--- src/rtl/mem_port_arbiter_pkg.sv ---
// Shared types, widths and helpers for the two-port data-memory arbiter.
package mem_port_arbiter_pkg;

    // Arbiter FSM states; the encoding matches the ARB_* values used elsewhere in the project.
    typedef enum logic [1:0] {
        ARB_IDLE   = 2'd0,
        ARB_ACCESS = 2'd1,
        ARB_RESP   = 2'd2
    } arb_state_t;

    // Port identifiers as they appear on GRANT_ID.
    typedef enum logic {
        PORT_CTRL = 1'b0,
        PORT_DMA  = 1'b1
    } port_id_t;

    // Width of the latency counter and of the starvation counter.
    localparam int CNT_W = 4;

    // Saturation value of the starvation counter.
    localparam logic [CNT_W-1:0] CNT_MAX = 4'd15;

    // Reload value of the latency counter for a given strobe width.
    // Out-of-range widths are clamped so the counter never wraps.
    function automatic logic [CNT_W-1:0] lat_load(input int unsigned lat);
        logic [CNT_W-1:0] load;
        if (lat == 0) begin
            load = '0;
        end else if (lat > 15) begin
            load = 4'd14;
        end else begin
            load = CNT_W'(lat - 1);
        end
        return load;
    endfunction

    // Starvation threshold clamped to what the 4-bit counter can reach.
    function automatic logic [CNT_W-1:0] starve_threshold(input int unsigned limit);
        logic [CNT_W-1:0] thr;
        if (limit > 15) begin
            thr = CNT_MAX;
        end else begin
            thr = CNT_W'(limit);
        end
        return thr;
    endfunction

endpackage

--- src/rtl/mem_arb_starve_ctr.sv ---
// Saturating count of consecutive port-0 wins while port 1 is waiting.
// Raises force1 once the count reaches the configured limit so that the
// next tie goes to port 1.
module mem_arb_starve_ctr
    import mem_port_arbiter_pkg::*;
#(
    parameter int unsigned STARVE_LIMIT = 4
) (
    input  logic CLK,
    input  logic RST,
    input  logic grant0,
    input  logic grant1,
    input  logic req1,
    input  logic clr,
    output logic force1
);

    localparam logic [CNT_W-1:0] THRESHOLD = starve_threshold(STARVE_LIMIT);
    localparam logic             ENABLED   = (STARVE_LIMIT != 0);

    logic [CNT_W-1:0] starve_cnt;

    // Count port-0 wins that overtook a waiting port 1; any port-1 win or an idle edge without REQ1 restarts the count.
    always_ff @(posedge CLK) begin
        if (RST) begin
            starve_cnt <= '0;
        end else if (grant1 || clr) begin
            starve_cnt <= '0;
        end else if (grant0 && req1 && (starve_cnt != CNT_MAX)) begin
            starve_cnt <= starve_cnt + 1'b1;
        end
    end

    assign force1 = ENABLED && (starve_cnt == THRESHOLD);

endmodule

--- src/rtl/mem_port_arbiter.sv ---
// Two-port arbiter in front of the single-ported data memory.
// Port 0 (control unit) has fixed priority, port 1 (DMA/loader) is protected
// by a starvation guard. Each access is a fixed-width read or write strobe
// followed by a one-cycle ACK to the winner. All outputs are registered.
module mem_port_arbiter
    import mem_port_arbiter_pkg::*;
#(
    parameter int unsigned ADDR_W       = 26,
    parameter int unsigned DATA_W       = 32,
    parameter int unsigned MEM_LAT      = 2,
    parameter int unsigned STARVE_LIMIT = 4
) (
    input  logic              CLK,
    input  logic              RST,

    input  logic              REQ0,
    input  logic              WE0,
    input  logic [ADDR_W-1:0] ADDR0,
    input  logic [DATA_W-1:0] WDATA0,
    output logic              ACK0,

    input  logic              REQ1,
    input  logic              WE1,
    input  logic [ADDR_W-1:0] ADDR1,
    input  logic [DATA_W-1:0] WDATA1,
    output logic              ACK1,

    output logic [DATA_W-1:0] RDATA,
    output logic              MEM_READ,
    output logic              MEM_WRITE,
    output logic [ADDR_W-1:0] MEM_ADDR,
    output logic [DATA_W-1:0] MEM_DATA_W,
    input  logic [DATA_W-1:0] MEM_DATA_R,
    output logic              BUSY,
    output logic              GRANT_ID
);

    localparam logic [CNT_W-1:0] LAT_LOAD = lat_load(MEM_LAT);

    arb_state_t        state;
    logic [CNT_W-1:0]  lat_cnt;
    logic              lat_we;

    logic              any_req;
    logic              force1;
    logic              win;
    logic              sample;
    logic              grant0;
    logic              grant1;
    logic              clr;
    logic              sel_we;
    logic [ADDR_W-1:0] sel_addr;
    logic [DATA_W-1:0] sel_wdata;

    // Pick the winner among the live requests and steer its request fields; only used at an IDLE edge.
    always_comb begin
        any_req   = REQ0 | REQ1;
        win       = PORT_CTRL;
        if (REQ1 && (!REQ0 || force1)) begin
            win = PORT_DMA;
        end
        sample    = (state == ARB_IDLE) && any_req;
        grant0    = sample && (win == PORT_CTRL);
        grant1    = sample && (win == PORT_DMA);
        clr       = (state == ARB_IDLE) && !REQ1;
        sel_we    = win ? WE1    : WE0;
        sel_addr  = win ? ADDR1  : ADDR0;
        sel_wdata = win ? WDATA1 : WDATA0;
    end

    mem_arb_starve_ctr #(
        .STARVE_LIMIT (STARVE_LIMIT)
    ) u_starve_ctr (
        .CLK    (CLK),
        .RST    (RST),
        .grant0 (grant0),
        .grant1 (grant1),
        .req1   (REQ1),
        .clr    (clr),
        .force1 (force1)
    );

    // Access sequencer: latch the winner in IDLE, hold the strobe for MEM_LAT cycles, then pulse the winner's ACK.
    always_ff @(posedge CLK) begin
        if (RST) begin
            state      <= ARB_IDLE;
            lat_cnt    <= '0;
            lat_we     <= 1'b0;
            ACK0       <= 1'b0;
            ACK1       <= 1'b0;
            RDATA      <= '0;
            MEM_READ   <= 1'b0;
            MEM_WRITE  <= 1'b0;
            MEM_ADDR   <= '0;
            MEM_DATA_W <= '0;
            BUSY       <= 1'b0;
            GRANT_ID   <= 1'b0;
        end else begin
            case (state)
                ARB_IDLE: begin
                    if (sample) begin
                        GRANT_ID   <= win;
                        lat_we     <= sel_we;
                        MEM_ADDR   <= sel_addr;
                        MEM_DATA_W <= sel_wdata;
                        MEM_READ   <= !sel_we;
                        MEM_WRITE  <= sel_we;
                        lat_cnt    <= LAT_LOAD;
                        BUSY       <= 1'b1;
                        state      <= ARB_ACCESS;
                    end
                end
                ARB_ACCESS: begin
                    if (lat_cnt == '0) begin
                        if (!lat_we) begin
                            RDATA <= MEM_DATA_R;
                        end
                        MEM_READ  <= 1'b0;
                        MEM_WRITE <= 1'b0;
                        ACK0      <= (GRANT_ID == PORT_CTRL);
                        ACK1      <= (GRANT_ID == PORT_DMA);
                        state     <= ARB_RESP;
                    end else begin
                        lat_cnt <= lat_cnt - 1'b1;
                    end
                end
                ARB_RESP: begin
                    ACK0  <= 1'b0;
                    ACK1  <= 1'b0;
                    BUSY  <= 1'b0;
                    state <= ARB_IDLE;
                end
                default: begin
                    MEM_READ  <= 1'b0;
                    MEM_WRITE <= 1'b0;
                    ACK0      <= 1'b0;
                    ACK1      <= 1'b0;
                    BUSY      <= 1'b0;
                    state     <= ARB_IDLE;
                end
            endcase
        end
    end

endmodule

--- config.mk ---
export PLATFORM = ihp-sg13g2
export DESIGN_NAME = mem_port_arbiter
export DESIGN_NICKNAME = d
export VERILOG_FILES = /design/src/rtl/mem_port_arbiter_pkg.sv /design/src/rtl/mem_arb_starve_ctr.sv /design/src/rtl/mem_port_arbiter.sv
export SDC_FILE = /design/constraint.sdc
export NUM_CORES = 1
export LEC_CHECK = 0
export ABC_AREA = 0
export ABC_CLOCK_PERIOD_IN_PS = 1260
export CAP_MARGIN = 20
export CORE_MARGIN = 20
export CORE_UTILIZATION = 35
export CTS_CLUSTER_SIZE = 4
export DETAILED_ROUTE_END_ITERATION = 8
export DONT_BUFFER_PORTS = 1
export GPL_ROUTABILITY_DRIVEN = 0
export GPL_TIMING_DRIVEN = 0
export PLACE_DENSITY = 0.56
export REMOVE_ABC_BUFFERS = 1
export SYNTH_ARGS = -nofsm -noshare
export SYNTH_HDL_FRONTEND = slang
export SYNTH_SLANG_ARGS = --single-unit
--- constraint.sdc ---
create_clock -name CLK -period 1.26 [get_ports CLK]
set_clock_uncertainty 0.05 [all_clocks]
set_input_delay 0.252 -clock CLK [delete_from_list [all_inputs] [get_ports CLK]]
set_output_delay 0.252 -clock CLK [all_outputs]
set_load 0.005 [all_outputs]
==> results of run 1 <==
cells in the mapped netlist, types with 2 or more instances:
master	number	area [um2]
sg13g2_o21ai_1	63	572
sg13g2_a221oi_1	2	29.0
sg13g2_nand3_1	4	36.3
sg13g2_buf_4	23	334
sg13g2_nor4_1	62	675
sg13g2_nor3_1	64	581
sg13g2_dfrbpq_1	107	5240
sg13g2_buf_8	6	142
sg13g2_and2_1	4	36.3
sg13g2_inv_1	6	32.7
sg13g2_nand3b_1	59	749
sg13g2_or2_1	2	18.1
sg13g2_nand2b_1	2	18.1
sg13g2_nor2b_1	6	54.4
sg13g2_a21oi_1	68	617
sg13g2_a21oi_2	31	450
sg13g2_nand2_1	40	290
sg13g2_buf_1	32	232
sg13g2_nand2_2	30	327
sg13g2_nor2_1	8	58.1
sg13g2_a22oi_1	4	43.4
sg13g2_mux2_1	3	54.4
sg13g2_buf_2	15	136
stage by stage:
stage | cells | cell area (um2) | utilization | hold slack [ps]
3_5_place_dp | 778 | 11500 | 0.384 | 251
6_report | 831 | 13600 | 0.456 | -47.2
3_3_place_gp | 680 | 10800 | 0.360 | 246
2_1_floorplan | 680 | 10800 | - | 226
4_1_cts | 807 | 12800 | 0.428 | -60.3
5_1_grt | 831 | 13600 | 0.456 | -69.2
routing by layer:
layer	vias to the layer above	share of wire	routed length, um	track usage
Metal1	2687	-	-	-
Metal2	2621	0.48	15400	0.204
Metal3	200	0.48	15500	0.149
Metal4	2	0.033	1050	0.00229
Metal5	-	0.0017	53	0.000456
sequential cells by signal, indices dropped and copies added, names as in the netlist:
| register | cells |
|---|---|
| lat_we | 1 |
| ACK1 | 1 |
| BUSY | 1 |
| u_starve_ctr.starve_cnt | 4 |
| state | 2 |
| ACK0 | 1 |
| MEM_READ | 1 |
| MEM_WRITE | 1 |
| MEM_ADDR | 26 |
| RDATA | 32 |
| GRANT_ID | 1 |
| lat_cnt | 4 |
| MEM_DATA_W | 32 |
power by group:
| group | total, mW | switching, mW | internal [mW] |
|---|---|---|---|
| Clock | 2.94 | 1.03 | 1.91 |
| Combinational | 1.31 | 0.743 | 0.569 |
| Sequential | 5.25 | 0.211 | 5.04 |
| Total | 9.50 | 1.98 | 7.52 |
worst max-delay path, delay by kind of cell (launching register included):
kind	cells	cell delay, ps
compound gates	1	80
simple gates	3	330
buf+inv	4	450
flops	1	190
what timing repair did:
item	4_1_cts	5_1_grt
hold endpoints to repair	39	31
endpoints found under the setup margin	96	80
hold buffers	2	20
gates resized for setup	100	69
pin swaps	5	6
setup buffers	7	4
cell type report:
cell class                 count  area (um2)  area share
multi-input combinational    459        5160       0.379
tie                          107         777      0.0570
inverter                       7        39.9     0.00293
sequential                   107        5250       0.386
timing repair buffer         129        1620       0.119
clock inverter                 5        27.2     0.00200
clock buffer                  17         749      0.0550
cells by family after synthesis:
| kind of cell | count (synthesis) |
|---|---|
| mux | 3 |
| simple gates | 287 |
| flops | 107 |
| buf+inv | 83 |
| other cells | 1 |
| compound gates | 169 |
path summary, 6_finish.rpt:
| check | startpoint | to | slack [ps] | cells after the start |
|---|---|---|---|---|
| hold reg to reg | RDATA[29] | RDATA[29] | 260 | 2 |
| hold / removal | RST | RDATA[12] | -50 | 1 |
| setup reg to reg | state[0] | MEM_DATA_W[30] | 30 | 8 |
| setup / recovery | state[0] | MEM_DATA_W[30] | 30 | 8 |
==> reports/results.txt, run 1 <==
crit path DAT = 1340 ps
slowest stage cell, crit path = sg13g2_dfrbpq_2
GR Util All Layers = 0.0875
Tapcells = 0
sum of overflow across all layers after global routing = 0
run status = finished, violations left
critical path type = register to register
Syn-to-layout area delta = 25.7%
share of final-layout standard cells stronger than drive strength 1 = 0.243
total CTS buffers = 17
minimum period implied by the final worst setup slack = 1230 ps
final wirelength = 32000 um
dominant combinational cell family by area after synthesis = simple AND/OR/NAND/NOR gates
routed via count divided by cell count = 6.63
Die Outline Area = 46600 um2
total power consumption of the routed design = 9.50 mW
critical path capture point type = register
number of antenna violations at the first check in global routing = 0
Starting DRT DRC Count = 369
Cell Rows = 45
CP required = 1370 ps
synthesized-area fraction occupied by and/or/nand/nor cells = 0.270
IO Pins = 250
post-route ant nets = 0
die outline height = 216 um
Lkg Pwr = 1100 nW
Hold/Removal Path Class = input pin to register
failing checks = hold timing, fanout limit
total iterations of the first detailed-routing run = 4
power density of the placed cells = 698 nW/um2
clock slew at the register clock pins of the worst setup and hold paths = 30 ps
share of synthesized area occupied by flip-flops and latches = 0.484
FILL cells = 1746
Total Negative Setup Slacks = 0 ps
Core Footprint = 29900 um2
count of different cell masters after synthesis = 32
setup repair after global routing missed its margin = yes
half-perimeter wire length of the detailed placement result = 25000 um
commonest cells after routing, fill and taps aside = 107 x sg13g2_tiehi, 102 x sg13g2_dfrbpq_1, 68 x sg13g2_a21oi_1
sink count of the clock tree = 107
global-route wire length before repair = 44500 um
clock tree root buffer cell = sg13g2_buf_8
commonest non-fill, non-tap cell in the layout = sg13g2_tiehi
number of buffers added on ports = 0
critical path fanouts, max = 8
Slew Limit Headroom = 0.900
cell repeated most along the worst path = sg13g2_buf_4
final-report setup violation count = 0
synthesized-area fraction occupied by xor and xnor cells = 0
TritonCTS clock tree = built
number of global-route vias before repair = 5407
number of antenna cells inserted = 0
Worst VDD drop = 12.7 mV
Period Utilization, post-route = 0.977
maximum number of pins on one net before global-route repair = 65
worst slack, placed = -615 ps
width of the die = 216 um
most frequently used flop master after synthesis = sg13g2_dfrbpq_1
proportion of synthesized area in mux cells = 0.00503
clock latency at the later pin of the worst-skew pair = 300 ps
Final Hold Viols = 40
compound-cell area share of the yosys netlist = 0.159
H-tree depth reported by CTS = 4
highest cell delay on the worst timing path = 190 ps
transition time at the pin with the least slew margin = 252 ps
gate count of the mapped netlist = 650
Initial Utilization = 0.362
Highest Clock Rate = 813 MHz
number of buffers on the longest clock path = 2
final hold slack = -47.2 ps
netlist area before placement = 10800 um2
net count of the finished layout = 982
element type at the critical path start = register
max-fanout violation count = 1
Yosys warning count = 1
residual DRC count = 0
CP Cell Sequence = nor2_1, buf_4, buf_8, and2_2, buf_4, buf_4, o21ai_1, nor3_2
max-slew violation count = 0
Worst Slack Setup Final = 29.3 ps
routed wirelength normalized by instance count = 38.5 um
average cell area after synthesis = 16.7 um2
number of vias in the routed layout = 5510
number of maximum-capacitance constraint violations = 0
register bit count reported by yosys = 107
Power figures use the tool's default switching activity.
==> inputs of run 2 (changes only) <==
--- a/config.mk
+++ b/config.mk
@@ -16,7 +16,6 @@
 export GPL_ROUTABILITY_DRIVEN = 0
 export GPL_TIMING_DRIVEN = 0
 export PLACE_DENSITY = 0.56
-export REMOVE_ABC_BUFFERS = 1
 export SYNTH_ARGS = -nofsm -noshare
 export SYNTH_HDL_FRONTEND = slang
 export SYNTH_SLANG_ARGS = --single-unit
==> run 2 against run 1 <==
The flow finishes with violations (fanout limit). Power grew 2.0%. Maximum frequency grew 2.0%. Final cell count is 7.6% higher. Hold slack improved by 110 ps. Combinational power is 15% higher. Via count rose by 6.2%. Critical path type unchanged. Critical endpoint is now RDATA[11]. Highest routed layer unchanged.
==> reports/results.txt, run 2 (synthesis results as in run 1) <==
Worst Slack Setup Final = 53.3 ps (+24.0 ps)
part of the power in registers = 0.540 (-0.012)
capture instance of the worst register-to-register path = RDATA[11]
width of the die = 216 um (unchanged)
H-tree depth reported by CTS = 4 (unchanged)
P_sw = 2.03 mW (+2.4%)
FILL cells = 1760 (+0.80%)
fraction of power spent switching nets = 0.209 (+0.000786)
setup repair after global routing missed its margin = yes
commonest cells after routing, fill and taps aside = 107 x sg13g2_tiehi, 102 x sg13g2_dfrbpq_1, 71 x sg13g2_buf_1
routed via count divided by cell count = 6.54 (-1.3%)
worst slack, placed = -370 ps (+244 ps)
number of global-route vias before repair = 5691 (+5.3%)
sink count of the clock tree = 107 (unchanged)
Starting DRT DRC Count = 323 (-12%)
die outline height = 216 um (unchanged)
commonest non-fill, non-tap cell in the layout = sg13g2_tiehi
number of maximum-capacitance constraint violations = 0 (unchanged)
post-route ant nets = 0 (unchanged)
clock tree root buffer cell = sg13g2_buf_8
FF/Latch Area = 5250 um2 (unchanged)
number of buffers added on ports = 0 (unchanged)
Initial Utilization = 0.362 (unchanged)
Metal4 routing resource usage after global routing = 0.00248 (+0.000191)
Logic pwr share = 0.156 (+0.018)
Hold/Removal Path Class = input pin to register
Clock power frac = 0.304 (-0.006)
number of antenna violations at the first check in global routing = 0 (unchanged)
transition time at the pin with the least slew margin = 293 ps (+41.7 ps)
critical path capture point type = register
sum of overflow across all layers after global routing = 0 (unchanged)
CP required = 1380 ps (about the same)
GR Util Metal2 = 0.234 (+0.0303)
Die Outline Area = 46600 um2 (unchanged)
global-route wire length before repair = 46600 um (+4.7%)
GR Util All Layers = 0.0911 (+0.00356)
TritonCTS clock tree = built
total power consumption of the routed design = 9.69 mW (+2.0%)
Slew Limit Headroom = 0.883 (-0.0166)
most utilized layer in the global route result = Metal2
number of buffers on the longest clock path = 2 (unchanged)
Worst VDD drop = 7.49 mV (-41%)
failing checks = fanout limit
Final Hold Viols = 0 (-100%)
Int Pwr = 7.66 mW (+1.9%)
net count of the finished layout = 1045 (+6.4%)
FF-to-FF setup slack = 50 ps (+20 ps)
reg-to-reg startpoint = lat_cnt[3]
timing startpoint of the critical path = lat_cnt[3]
largest registers = MEM_DATA_W x32, RDATA x32, MEM_ADDR x26
power density of the placed cells = 677 nW/um2 (-2.9%)
critical path fanouts, max = 8 (unchanged)
cell count of the worst reg-to-reg path = 9 (+1)
total iterations of the first detailed-routing run = 5 (+1)
final wirelength = 32900 um (+2.9%)
critical path type = register to register
Core Footprint = 29900 um2 (unchanged)
share of final-layout standard cells stronger than drive strength 1 = 0.235 (-0.00818)
final hold slack = 63.5 ps (+111 ps)
final-report setup violation count = 0 (unchanged)
Syn-to-layout area delta = 32.1%
max-fanout violation count = 1 (unchanged)
maximum number of pins on one net before global-route repair = 17 (-74%)
half-perimeter wire length of the detailed placement result = 25800 um (+3.2%)
Tapcells = 0 (unchanged)
number of vias in the routed layout = 5849 (+6.2%)
clock slew at the register clock pins of the worst setup and hold paths = 30 ps (about the same)
Lkg Pwr = 1060 nW (-3.4%)
Cell Rows = 45 (unchanged)
Multi-input gate area = 5020 um2 (-2.7%)
Metal3 track utilization from global routing = 0.138 (-0.0108)
IO Pins = 250 (unchanged)
routed wirelength normalized by instance count = 36.9 um (-4.4%)
clock latency at the later pin of the worst-skew pair = 310 ps (about the same)
element type at the critical path start = register
Period Utilization, post-route = 0.958 (-0.0191)
minimum period implied by the final worst setup slack = 1210 ps (-24.0 ps)
total CTS buffers = 17 (unchanged)
Highest Clock Rate = 829 MHz (+2.0%)
number of antenna cells inserted = 0 (unchanged)
run status = finished, violations left
endpoint of the most critical setup path = RDATA[11]
crit path DAT = 1330 ps (about the same)
residual DRC count = 0 (unchanged)
max-slew violation count = 0 (unchanged)
run 2: cell types whose count changed in the layout (fill, tap and decap cells not counted), moves of 2 or more:
cell and change:
sg13g2_buf_1 +28, sg13g2_buf_16 +2, sg13g2_buf_2 +4, sg13g2_buf_4 +12, sg13g2_buf_8 +6, sg13g2_dlygate4sd3_1 +11
sg13g2_nor3_1 +10, sg13g2_nor3_2 -10, sg13g2_nor4_1 +6, sg13g2_nor4_2 -6
run 2: worst min-delay path by stage:
stage / start / endpoint / slack (ps) / cells past startpoint
global route: ADDR1[19] / MEM_ADDR[19] / 20 / 2
floorplan: lat_cnt[3] / lat_cnt[3] / 230 / 2
global placement: lat_cnt[3] / lat_cnt[3] / 250 / 2
detailed placement: lat_cnt[3] / lat_cnt[3] / 250 / 2
CTS: REQ0 / u_starve_ctr.starve_cnt[1] / 6 / 2
finish: ADDR1[7] / MEM_ADDR[7] / 60 / 2
run 2: what timing repair did:
item                                   CTS  global route
resized for setup                       75            55
setup endpoints to repair               93            86
endpoints found under the hold margin   32             1
hold buffers                            32             1
setup buffers                            8            11
cloned                                   0             0
pin swaps                                4            16
run 2: through the flow:
| stage | TNS [ps] | utilization | std cells | instance area [um2] |
|---|---|---|---|---|
| final | 0 | 0.479 | 894 | 14300 |
| after global routing | -29.5 | 0.479 | 894 | 14300 |
| after CTS | 0 | 0.464 | 883 | 13900 |
| after detailed placement | -25900 | 0.404 | 821 | 12100 |
| after global placement | -933 | 0.388 | 756 | 11600 |
| after floorplan | 0 | - | 756 | 11600 |
run 2: area by class of cell:
cell class	count	area share
clock inverters	5	0.00190
repair buffers	118	0.111
multi-input cells	459	0.351
plain buffers	74	0.0595
inverters	7	0.00292
clock buffers	17	0.0524
flip-flops and latches	107	0.367
tie cells	107	0.0543
run 2: layer usage:
metal | vias to the layer above | wire length, um
Metal5 | - | 18
Metal1 | 2816 | -
Metal2 | 2789 | 17100
Metal3 | 242 | 14300
Metal4 | 2 | 1530
run 2: power by group through the flow:
stage / clock network, mW / registers (mW) / logic, mW
floorplan: 0 / 5.18 / 0.850
global placement: 0 / 5.28 / 1.07
detailed placement: 0 / 5.29 / 1.18
CTS: 3.00 / 5.25 / 1.38
global route: 3.13 / 5.27 / 1.65
finish: 2.94 / 5.24 / 1.51
run 2: critical path: stages (launching register included):
cell and delay (ps):
sg13g2_dfrbpq_2 200, sg13g2_or4_1 210, sg13g2_buf_4 90, sg13g2_nor3_2 80
sg13g2_buf_2 120, sg13g2_buf_8 80, sg13g2_buf_8 70, sg13g2_buf_16 70
sg13g2_nand2_2 50, sg13g2_a21oi_2 60
==> inputs of run 3 (changes only) <==
--- a/config.mk
+++ b/config.mk
@@ -6,7 +6,7 @@
 export NUM_CORES = 1
 export LEC_CHECK = 0
 export ABC_AREA = 0
-export ABC_CLOCK_PERIOD_IN_PS = 1260
+export ABC_CLOCK_PERIOD_IN_PS = 1180
 export CAP_MARGIN = 20
 export CORE_MARGIN = 20
 export CORE_UTILIZATION = 35
==> constraint.sdc (replaced) <==
create_clock -name CLK -period 1.18 [get_ports CLK]
set_clock_uncertainty 0.05 [all_clocks]
set_input_delay 0.236 -clock CLK [delete_from_list [all_inputs] [get_ports CLK]]
set_output_delay 0.236 -clock CLK [all_outputs]
set_load 0.005 [all_outputs]
==> run 3 against run 2 <==
The flow finishes with violations (fanout limit, setup timing). Clock power increased by 7.1%. Non-clock buffer count increased by 27. Maximum frequency decreased by 1.1%. Power increased by 12%. Cell area increased by 11%. Combinational power increased by 37%. Routed wire length increased by 3.7%. Sequential share of layout area decreased by 3.5 points. Largest power group unchanged.
==> reports/results.txt, run 3 (synthesis results as in run 1) <==
run status = finished, violations left
failing checks = fanout limit, setup timing
Logic pwr share = 0.191 (+0.035)
worst slack, placed = -434 ps (-64.0 ps)
largest registers = MEM_DATA_W x32, RDATA x32, MEM_ADDR x26
P_sw = 2.30 mW (+13%)
Tapcells = 0 (unchanged)
maximum number of pins on one net before global-route repair = 17 (unchanged)
total iterations of the first detailed-routing run = 5 (unchanged)
routed via count divided by cell count = 6.49 (-0.76%)
capture instance of the worst register-to-register path = MEM_ADDR[15]
post-route ant nets = 0 (unchanged)
minimum period implied by the final worst setup slack = 1220 ps (+13.5 ps)
highest cell delay on the worst timing path = 200 ps (about the same)
TritonCTS clock tree = built
max-fanout violation count = 1 (unchanged)
element type at the critical path start = register
slowest stage cell, crit path = sg13g2_dfrbpq_2
Worst Slack Setup Final = -40.2 ps (-93.5 ps)
cell repeated most along the worst path = sg13g2_buf_8
half-perimeter wire length of the detailed placement result = 25800 um (unchanged)
clock latency at the later pin of the worst-skew pair = 310 ps (about the same)
critical path fanouts, max = 8 (unchanged)
Lkg Pwr = 1010 nW (-5.5%)
number of maximum-capacitance constraint violations = 0 (unchanged)
H-tree depth reported by CTS = 4 (unchanged)
Final Hold Viols = 0 (unchanged)
clock tree root buffer cell = sg13g2_buf_8
FF-to-FF setup slack = -40 ps (-90 ps)
Hold Crit Start = WDATA1[14]
FF/Latch Area = 5250 um2 (about the same)
Period Utilization, post-route = 1.03 (+0.0764)
Worst VDD drop = 7.40 mV (-1.3%)
Syn-to-layout area delta = 46.2%
critical path capture point type = register
net count of the finished layout = 1072 (+2.6%)
GR Util All Layers = 0.0927 (+0.00164)
commonest non-fill, non-tap cell in the layout = sg13g2_tiehi
Int Pwr = 8.51 mW (+11%)
final wirelength = 34200 um (+3.7%)
final standard cell count with taps included and fillers excluded = 921 (+3.0%)
number of buffers on the longest clock path = 2 (unchanged)
share of final-layout standard cells stronger than drive strength 1 = 0.296 (+0.0615)
width of the die = 216 um (unchanged)
setup repair after global routing missed its margin = yes
Core Footprint = 29900 um2 (unchanged)
die outline height = 216 um (unchanged)
IO Pins = 250 (unchanged)
total CTS buffers = 17 (unchanged)
placed insts = 821 (unchanged)
Die Outline Area = 46600 um2 (unchanged)
Starting DRT DRC Count = 344 (+6.5%)
sum of overflow across all layers after global routing = 0 (unchanged)
number of antenna cells inserted = 0 (unchanged)
largest delay contributor family on the critical path = simple AND/OR/NAND/NOR gates
Multi-input gate area = 5470 um2 (+8.9%)
CP required = 1280 ps (-100 ps)
final-report setup violation count = 3 (+3)
sink count of the clock tree = 107 (unchanged)
Highest Clock Rate = 820 MHz (-1.1%)
critical path type = register to register
number of global-route vias before repair = 5781 (+1.6%)
Clock power frac = 0.291 (-0.013)
Slew Limit Headroom = 0.876 (-0.00687)
routed wirelength normalized by instance count = 37.1 um (+0.69%)
Cell Rows = 45 (unchanged)
max-slew violation count = 0 (unchanged)
FILL cells = 1637 (-7.0%)
number of antenna violations at the first check in global routing = 0 (unchanged)
crit path DAT = 1320 ps (about the same)
fraction of power spent switching nets = 0.212 (+0.00315)
clock slew at the register clock pins of the worst setup and hold paths = 30 ps (about the same)
cell count of the worst reg-to-reg path = 7 (-2)
power density of the placed cells = 682 nW/um2 (+0.72%)
endpoint of the most critical setup path = MEM_ADDR[15]
CP Cell Sequence = nor2b_2, a21o_1, buf_8, buf_8, buf_8, a21oi_1, nor3_1
number of vias in the routed layout = 5980 (+2.2%)
reg-to-reg startpoint = u_starve_ctr.starve_cnt[2]
timing startpoint of the critical path = u_starve_ctr.starve_cnt[2]
commonest cells after routing, fill and taps aside = 107 x sg13g2_tiehi, 100 x sg13g2_dfrbpq_1, 86 x sg13g2_buf_1
Hold/Removal Path Class = input pin to register
number of buffers added on ports = 0 (unchanged)
global-route wire length before repair = 47400 um (+1.8%)
number of cells on the critical path = 7 (-2)
residual DRC count = 0 (unchanged)
part of the power in registers = 0.518 (-0.022)
transition time at the pin with the least slew margin = 311 ps (+17.2 ps)
critical path buffer and inverter count = 3 (-2)
Initial Utilization = 0.362 (unchanged)
==> run 3: timing repair <==
| item | 4_1_cts | 5_1_grt |
|---|---|---|
| hold buffers | 33 | 2 |
| hold endpoints to repair | 33 | 2 |
| cloned | 0 | 0 |
| setup buffers | 17 | 30 |
| resized for setup | 137 | 124 |
| setup endpoints to repair | 99 | 94 |
| pin swaps | 16 | 47 |
==> run 3: worst min path at each step <==
stage                           endpoint  slack (ps)  cells past startpoint
after CTS                  MEM_DATA_W[7]          40                      2
after floorplan               lat_cnt[3]         230                      2
final                     MEM_DATA_W[14]          40                      2
after global routing      MEM_DATA_W[14]         0.8                      2
after detailed placement      lat_cnt[3]         250                      2
after global placement        lat_cnt[3]         250                      2
==> run 3: metrics by stage <==
stage / util / hold WS (ps) / power, mW / area [um2] / TNS [ps]
6_report: 0.530 / 38.9 / 10.8 / 15800 / -58.2
5_1_grt: 0.530 / 0.827 / 11.2 / 15800 / -2110
4_1_cts: 0.484 / 38.6 / 10.5 / 14500 / -161
3_5_place_dp: 0.404 / 251 / 6.91 / 12100 / -32820
3_3_place_gp: 0.388 / 246 / 6.78 / 11600 / -4670
2_1_floorplan: - / 228 / 6.43 / 11600 / 0
==> run 3: area by class of cell <==
class	instances	share of cell area
clock inverters	5	0.00172
plain buffers	71	0.0727
repair buffers	148	0.150
tie cells	107	0.0490
inverters	7	0.00263
clock buffers	17	0.0473
flip-flops and latches	107	0.332
multi-input cells	459	0.345
==> run 3: routing by layer <==
layer,wire (um),part of all wire,vias up,GRT usage
Metal5,0,0,-,0
Metal2,18100,0.53,2901,0.238
Metal4,1450,0.042,0,0.00392
Metal1,-,-,2870,-
Metal3,14600,0.43,209,0.139
==> run 3: power groups by stage <==
stage | combinational [mW] | clock [mW] | sequential (mW)
after global placement | 1.14 | 0 | 5.64
after global routing | 2.21 | 3.34 | 5.63
after floorplan | 0.908 | 0 | 5.53
after CTS | 1.65 | 3.21 | 5.61
final | 2.07 | 3.15 | 5.59
after detailed placement | 1.26 | 0 | 5.65
